===== src/rtl/multicycle_pkg.sv =====
// Shared encodings for the multicycle controller and its datapath muxes.
// MAIN_FSM_LUI_EN adds the LUI state to the state enum.
package multicycle_pkg;

  typedef enum logic [3:0] {
    S_FETCH    = 4'd0,
    S_DECODE   = 4'd1,
    S_MEMADR   = 4'd2,
    S_MEMREAD  = 4'd3,
    S_MEMWB    = 4'd4,
    S_MEMWRITE = 4'd5,
    S_EXECUTER = 4'd6,
    S_EXECUTEI = 4'd7,
    S_ALUWB    = 4'd8,
    S_JAL      = 4'd9,
    S_BEQ      = 4'd10
`ifdef MAIN_FSM_LUI_EN
    , S_LUI    = 4'd11
`endif
  } state_t;

  localparam logic [6:0] OP_LOAD  = 7'b0000011;
  localparam logic [6:0] OP_STORE = 7'b0100011;
  localparam logic [6:0] OP_RTYPE = 7'b0110011;
  localparam logic [6:0] OP_ITYPE = 7'b0010011;
  localparam logic [6:0] OP_JAL   = 7'b1101111;
  localparam logic [6:0] OP_BEQ   = 7'b1100011;
  localparam logic [6:0] OP_LUI   = 7'b0110111;

  localparam logic [1:0] RES_ALU_OUT    = 2'b00;
  localparam logic [1:0] RES_READ_DATA  = 2'b01;
  localparam logic [1:0] RES_ALU_RESULT = 2'b10;

  localparam logic [1:0] SRCA_PC     = 2'b00;
  localparam logic [1:0] SRCA_OLD_PC = 2'b01;
  localparam logic [1:0] SRCA_A      = 2'b10;
  localparam logic [1:0] SRCA_IMM    = 2'b11;

  localparam logic [1:0] SRCB_B    = 2'b00;
  localparam logic [1:0] SRCB_IMM  = 2'b01;
  localparam logic [1:0] SRCB_FOUR = 2'b10;

  localparam logic [1:0] ALU_ADD    = 2'b00;
  localparam logic [1:0] ALU_SUB    = 2'b01;
  localparam logic [1:0] ALU_FUNCT  = 2'b10;
  localparam logic [1:0] ALU_PASS_A = 2'b11;

endpackage


===== src/rtl/main_fsm.sv =====
// Multicycle RISC-V main controller: state register, next-state logic and Moore output decode.
// Define MAIN_FSM_LUI_EN to support LUI; otherwise op 0110111 is treated as illegal.
module main_fsm
  import multicycle_pkg::*;
(
  input  logic       clk,
  input  logic       reset,
  input  logic [6:0] op,
  input  logic       zero,
  output logic       pc_write,
  output logic       adr_src,
  output logic       mem_write,
  output logic       ir_write,
  output logic       reg_write,
  output logic [1:0] result_src,
  output logic [1:0] alu_src_a,
  output logic [1:0] alu_src_b,
  output logic [1:0] alu_op,
  output logic       illegal_op
);

  state_t state_r;
  state_t next_state_s;
  logic   pc_update_s;
  logic   branch_s;
  logic   ir_write_s;
  logic   mem_write_s;
  logic   reg_write_s;
  logic   illegal_op_s;

  // State register; reset parks the controller in FETCH immediately
  always_ff @(posedge clk or posedge reset) begin
    if (reset) begin
      state_r <= S_FETCH;
    end else begin
      state_r <= next_state_s;
    end
  end

  // Next-state and Moore output decode
  always_comb begin
    next_state_s = S_FETCH;
    pc_update_s  = 1'b0;
    branch_s     = 1'b0;
    ir_write_s   = 1'b0;
    mem_write_s  = 1'b0;
    reg_write_s  = 1'b0;
    illegal_op_s = 1'b0;
    adr_src      = 1'b0;
    result_src   = RES_ALU_OUT;
    alu_src_a    = SRCA_PC;
    alu_src_b    = SRCB_B;
    alu_op       = ALU_ADD;
    case (state_r)
      S_FETCH: begin
        ir_write_s   = 1'b1;
        pc_update_s  = 1'b1;
        alu_src_b    = SRCB_FOUR;
        result_src   = RES_ALU_RESULT;
        next_state_s = S_DECODE;
      end
      S_DECODE: begin
        alu_src_a = SRCA_OLD_PC;
        alu_src_b = SRCB_IMM;
        case (op)
          OP_LOAD, OP_STORE: next_state_s = S_MEMADR;
          OP_RTYPE:          next_state_s = S_EXECUTER;
          OP_ITYPE:          next_state_s = S_EXECUTEI;
          OP_JAL:            next_state_s = S_JAL;
          OP_BEQ:            next_state_s = S_BEQ;
`ifdef MAIN_FSM_LUI_EN
          OP_LUI:            next_state_s = S_LUI;
`endif
          default: begin
            next_state_s = S_FETCH;
            illegal_op_s = 1'b1;
          end
        endcase
      end
      S_MEMADR: begin
        alu_src_a = SRCA_A;
        alu_src_b = SRCB_IMM;
        if (op == OP_LOAD) begin
          next_state_s = S_MEMREAD;
        end else begin
          next_state_s = S_MEMWRITE;
        end
      end
      S_MEMREAD: begin
        adr_src      = 1'b1;
        next_state_s = S_MEMWB;
      end
      S_MEMWB: begin
        result_src   = RES_READ_DATA;
        reg_write_s  = 1'b1;
        next_state_s = S_FETCH;
      end
      S_MEMWRITE: begin
        adr_src      = 1'b1;
        mem_write_s  = 1'b1;
        next_state_s = S_FETCH;
      end
      S_EXECUTER: begin
        alu_src_a    = SRCA_A;
        alu_op       = ALU_FUNCT;
        next_state_s = S_ALUWB;
      end
      S_EXECUTEI: begin
        alu_src_a    = SRCA_A;
        alu_src_b    = SRCB_IMM;
        alu_op       = ALU_FUNCT;
        next_state_s = S_ALUWB;
      end
      S_ALUWB: begin
        reg_write_s  = 1'b1;
        next_state_s = S_FETCH;
      end
      S_JAL: begin
        alu_src_a    = SRCA_OLD_PC;
        alu_src_b    = SRCB_FOUR;
        pc_update_s  = 1'b1;
        next_state_s = S_ALUWB;
      end
      S_BEQ: begin
        alu_src_a    = SRCA_A;
        alu_op       = ALU_SUB;
        branch_s     = 1'b1;
        next_state_s = S_FETCH;
      end
`ifdef MAIN_FSM_LUI_EN
      S_LUI: begin
        alu_src_a    = SRCA_IMM;
        alu_op       = ALU_PASS_A;
        next_state_s = S_ALUWB;
      end
`endif
      default: next_state_s = S_FETCH;
    endcase
  end

  // Write enables are killed combinationally so an abandoned instruction commits nothing
  assign pc_write   = ~reset & (pc_update_s | (branch_s & zero));
  assign ir_write   = ~reset & ir_write_s;
  assign mem_write  = ~reset & mem_write_s;
  assign reg_write  = ~reset & reg_write_s;
  assign illegal_op = ~reset & illegal_op_s;

endmodule


===== config.mk =====
export PLATFORM = asap7
export DESIGN_NAME = main_fsm
export DESIGN_NICKNAME = d
export VERILOG_FILES = /design/src/rtl/multicycle_pkg.sv /design/src/rtl/main_fsm.sv
export SDC_FILE = /design/constraint.sdc
export NUM_CORES = 1
export LEC_CHECK = 0
export BUFFER_PORTS_ARGS = -buffer_cell BUFx2_ASAP7_75t_R
export CORE_MARGIN = 1.2
export CORE_UTILIZATION = 43
export CORNER = TC
export CTS_BUF_LIST = BUFx16f_ASAP7_75t_R
export CTS_CLUSTER_DIAMETER = 5
export DETAILED_ROUTE_END_ITERATION = 12
export PLACE_DENSITY = 0.76
export SLEW_MARGIN = 20
export SYNTH_ARGS = -nofsm -noshare
export SYNTH_HDL_FRONTEND = slang
export SYNTH_SLANG_ARGS = --single-unit
export TNS_END_PERCENT = 50

===== constraint.sdc =====
# times in ps, capacitances in fF
create_clock -name clk -period 195 [get_ports clk]
set_input_delay 19.5 -clock clk [delete_from_list [all_inputs] [get_ports clk]]
set_output_delay 19.5 -clock clk [all_outputs]
set_load 2 [all_outputs]

# [Word level (Yosys, flattened, before mapping)]
# Cells that the tools add are included.
[totals] output_inout_bits=14 regBits=4
[classes] muxes=15 eq_ne=16 n_bitwise=8 reduce_logical=11
[op_table] cell="case mux 4 bit (5 select lines)" n=2
[op_table] cell="== test 4 x 3 -> 1 bit, second input constant" n=4
[op_table] cell="case mux 2 bit (2 select lines)" n=4
[op_table] cell="== test 7 x 6 -> 1 bit, second input constant" n=2
[op_table] cell="== test 7 bit, second input constant" n=2
[op_table] cell="== test 4 bit, second input constant" n=3
[op_table] cell="OR reduction 2 bit" n=6
[op_table] cell="== test 4 x 2 -> 1 bit, second input constant" n=2
[op_table] cell="2-to-1 mux 1 bit" n=8
[op_table] cell="== test 7 x 2 -> 1 bit, second input constant" n=1
[op_table] cell="== test 7 x 5 -> 1 bit, second input constant" n=1
[op_table] cell="bitwise AND 1 bit" n=6
[op_table] cell="OR reduction 3 bit" n=2
[op_table] cell="OR reduction 6 bit" n=1
[op_table] cell="== test 4 x 1 -> 1 bit, second input constant" n=1
[op_table] cell="logical NOT 4 bit" n=1
[op_table] cell="OR reduction 4 bit" n=1
[op_table] cell="2-to-1 mux 3 bit" n=1
[op_table] cell="inverter 1 bit" n=1
[op_table] cell="bitwise OR 1 bit" n=1

# [Logic depth before layout (Yosys ltp)]
[logic_depth] depth_word=5 depth_mapped=4

# [Worst setup path before layout]
# No wires, ideal clock.
[synth_timing] path_type="register -> register" start="register state_r[0]" end="register state_r[1]" t_arrival_ps=178.7 slack_ps=-2.5 synth_period_minus_slack_ps=197.5 stages_incl_launch_ff=5 required_time_ps=176.2 path_buffers=1 cell_sequence="DFFASRHQNx1 BUFx6f AND4x1 AND4x1 OA21x2"
[synth_via] elab_chain_cells=3 word_cells_on_any_way=9
[synth_lines] item="start: declaration" line_no="main_fsm.sv:22" source="state_t state_r;"
[synth_lines] item="start signal: assignment" line_no="main_fsm.sv:36" source="state_r <= next_state_s;"
[synth_lines] item="== test 4 bit / == test 4 x 3 -> 1 bit (equally long branches)" line_no="main_fsm.sv:54" source="case (state_r)"
[synth_lines] item="OR reduction 3 bit (no line)"
[synth_lines] item="case mux 4 bit (5 select lines) *" line_no="main_fsm.sv:54"
[synth_lines] item="named net next_state_s[1]" line_no="main_fsm.sv:23" source="state_t next_state_s;"
# The timed path passes the listed nets; every way through them passes the cells marked *.

# [Worst setup path after layout]
[layout_timing] start="register state_r[0]" end="output pc_write"
[layout_via] elab_chain_cells=5 word_cells_on_any_way=9
[layout_lines] item="== test 4 bit / logical NOT 4 bit (equally long branches)" line_no="main_fsm.sv:54"
[layout_lines] item="OR reduction 2 bit (no line) / 2-to-1 mux 1 bit (equally long branches)"
[layout_lines] item="2-to-1 mux 1 bit / bitwise AND 1 bit (equally long branches)" line_no="main_fsm.sv:54, main_fsm.sv:142"
[layout_lines] item="bitwise OR 1 bit *" line_no="main_fsm.sv:142" source="assign pc_write = ~reset & (pc_update_s | (branch_s & zero));"
[layout_lines] item="bitwise AND 1 bit *" line_no="main_fsm.sv:142"
[layout_lines] item="end: declaration" line_no="main_fsm.sv:10" source="output logic pc_write,"
# Mark *: on every way between the ends. The rest lies on a longest branch, timed or not.

==> flow_summary.ini <==
[outcome]
outcome = finished with violations
failed_checks = setup timing

[clock_tree]
cts-buffers-inserted = 3
clock_tree.htree_level_count = 1
clock_latency_on_the_worst_skew_pair_ps = 33
tritoncts = built
buffer_levels_on_the_longest_clock_path = 2
root_buffer = BUFx16f
clkSinkCount = 4
cts.clk_slew.worst_paths_ps = 7

[sta]
max_slew.worst_pin.slew_ps = 62.0
maxSlewHeadroom_pct = 80.6
final_critical_path_setup_slack_ps = -48.5
grt_setup_unrepaired = true
drv_slew = 0
final_skew_ps = 0.536
timing.final.hold_violations = 0
layout_min_cycle_time_ps = 243
maxClockFrequency_mhz = 4110
timing.final.setup_violations = 16
final.period_utilization_pct = 125

[global_routing]
wire_length_of_the_first_global_routing_pass_um = 358
grt_util_all_layers_pct = 6.64
largest_net_degree_at_the_start_of_global_routing = 10
grt.overflow.total = 0
first_global_vias = 809

[min_path]
hold_path_class = primary input to async pin

[route]
num_vias = 806
detailedRoute.firstIterationViolations = 26
detail_route.drc_violations = 0
first_pass_iters = 2
route.antenna.remaining_nets = 0
via_count_normalized_by_instance_count = 5.93
routed_wl_um = 223
routed_wire_length_per_instance_um = 1.64

[setup_path]
worst_r2r_startpoint = state_r[0]$_DFF_PP0_
max_stage_delay_ps = 63
crit_chain = BUFx6f -> XNOR2x2 -> AO32x1 -> AND3x1 -> BUFx3
setup.worst_path.class = flip-flop to output port
critical-path-slowest-cell = DFFASRHQNx1
worst-path-buf-inv = 2
reg2reg_setup_slack_ps = -19
critical-path-top-delay-family = flip-flops
timing.reg2reg.worst_path_depth = 5
critical_path_depth = 5
reg2reg_to = state_r[1]$_DFF_PP0_
cp-end-kind = output port
setup.worst_path.start = state_r[0]$_DFF_PP0_
crit_required_ps = 176
worst_ep_arrival_time_ps = 224
critical_path.max_fanout = 8
worst_setup_path_start_kind = flip-flop
crit_end = pc_write

[floorplan]
die_w_um = 6.52
initial_core_util_pct = 47.6
row_count = 14
die_area_um2 = 42.5
core_area_um2 = 15.3
die_height_um = 6.52
boundaryPins = 24

[synth]
syn_avg_cell_area_um2 = 0.114
netlist_area_um2 = 7.29
number_of_unique_standard_cell_types_used_by_synthesis = 26
syn-instance-count = 64
ys_warns = 1
synth-seq-area-share_pct = 20.8
synth_seq_cells = 4

[placement]
placement.io_buffers = 23
dp.final_hpwl_um = 148
pre_cts_slack_ps = -12.7
place.gp.congestion = 0.499
placedCellCount = 124

[finish]
layout.nets = 120
number_of_standard_cells_in_the_final_layout_excluding_fillers = 136
largest_reg_flops = 4
antenna_cells = 0
area_occupied_by_multi_input_gates_um2 = 4.99
synthToLayoutAreaGrowth_pct = 77.8
fraction_of_layout_cells_with_a_size_suffix_above_1_pct = 60.2
register_area_um2 = 1.52
fillers = 76
finalCoreUtilization_pct = 84.7
regMostFlops = state_r
top_regs = state_r: 4 flops

[job]
max_cap_violations = 0

[pwr]
power_per_cell_area_mw_per_mm2 = 26500
cellLeakagePower_nw = 14.3
peakVddDrop_mv = 9.42
## worst min-delay path by stage
stage / start / to / depth (start not counted)
after CTS: reset / state_r[0]$_DFF_PP0_ / 2
after global routing: reset / state_r[0]$_DFF_PP0_ / 2
after global placement: reset / state_r[0]$_DFF_PP0_ / 2
final: reset / state_r[0]$_DFF_PP0_ / 2
after floorplan: reset / state_r[0]$_DFF_PP0_ / 1
after detailed placement: reset / state_r[0]$_DFF_PP0_ / 2
## timing repair
action	CTS	global route
hold buffers	0	0
setup endpoints to repair	16	16
cloned	1	0
setup buffers	5	3
resized for setup	22	2
pin swaps	8	5
## cell usage in the layout (no fill, tap or decap), drive strengths merged
cell	synthesis	routed
BUF	5	46
INV	9	9
AND4	9	9
AND3	6	6
OA21	5	5
DFFASRHQN	4	4
TIEHI	1	4
AO32	3	3
NAND2	3	3
AO21	3	3
XOR2	3	3
NOR2	2	2
AND2	2	2
OR5	2	2
AND5	1	1
NOR3	1	1
OR2	1	1
AOI21	1	1
OR4	1	1
OR3	1	1
XNOR2	1	1
## metrics by stage
stage | power (mW) | hold WS [ps] | cell area [um2] | setup TNS [ps]
5_1_grt | 0.353 | 2.96 | 13.0 | -576
2_1_floorplan | 0.125 | 11.9 | 7.42 | -2.51
3_5_place_dp | 0.166 | 35.3 | 10.6 | -37.8
4_1_cts | 0.332 | 0.849 | 12.6 | -474
3_3_place_gp | 0.164 | 35.0 | 10.6 | -28.0
6_report | 0.344 | 0.708 | 13.0 | -486
## worst reg2reg max path, stage delays in order (launching register included)
cell and delay [ps]:
DFFASRHQNx1 61, BUFx6f 26, BUFx3 19, AND4x1 37, AND4x1 33, OA21x2 22
## synthesized netlist by cell type
cell type | n | share of area (%)
AND2x2 | 2 | 2.4
AND3x1 | 6 | 7.2
AND4x1 | 7 | 9.8
AND4x2 | 2 | 3.2
AND5x1 | 1 | 1.6
AO21x1 | 2 | 2.4
AO21x2 | 1 | 1.4
AO32x1 | 3 | 4.8
AOI21x1 | 1 | 1.6
BUFx2 | 1 | 1.0
BUFx3 | 2 | 2.4
BUFx6f | 2 | 4.0
DFFASRHQNx1 | 4 | 21
INVx1 | 9 | 5.4
NAND2x1 | 3 | 3.6
NOR2x1 | 2 | 2.4
NOR3x1 | 1 | 2.2
OA21x2 | 5 | 7.0
OR2x2 | 1 | 1.2
OR3x2 | 1 | 1.4
OR4x1 | 1 | 1.4
OR5x1 | 2 | 3.2
TIEHIx1 | 1 | 0.60
XNOR2x2 | 1 | 2.2
XOR2x1 | 1 | 2.4
XOR2x2 | 2 | 4.4
## cells by family (layout without fill, tap and decap cells)
logic type | after synthesis | in the layout | synth area share, %
compound gates | 12 | 12 | 17.2
flops | 4 | 4 | 20.8
buf+inv | 14 | 55 | 12.8
other cells | 1 | 4 | 0.600
xor+xnor | 4 | 4 | 9.00
simple gates | 29 | 29 | 39.6
## final cells by class
cell class | instances | share of cell area (%)
tie cells | 4 | 1.35
well taps | 28 | 6.30
clock buffers | 3 | 7.42
multi-input cells | 45 | 38.5
flip-flops and latches | 4 | 11.7
repair buffers | 43 | 31.5
inverters | 9 | 3.26
## power breakdown
group	total (mW)	switching, mW	internal, mW
registers	0.0263	0.00331	0.0230
clock network	0.125	0.0192	0.106
logic	0.192	0.0770	0.115
## metal layers
layer	global-route usage, %	vias to the layer above	wire (um)
M1	-	315	-
M7	0	-	0
M5	3.49	0	13
M4	2.40	16	17
M3	14.3	52	120
M6	0	0	0
M2	12.1	423	72
Note: power is estimated with default switching activity, not from simulation.
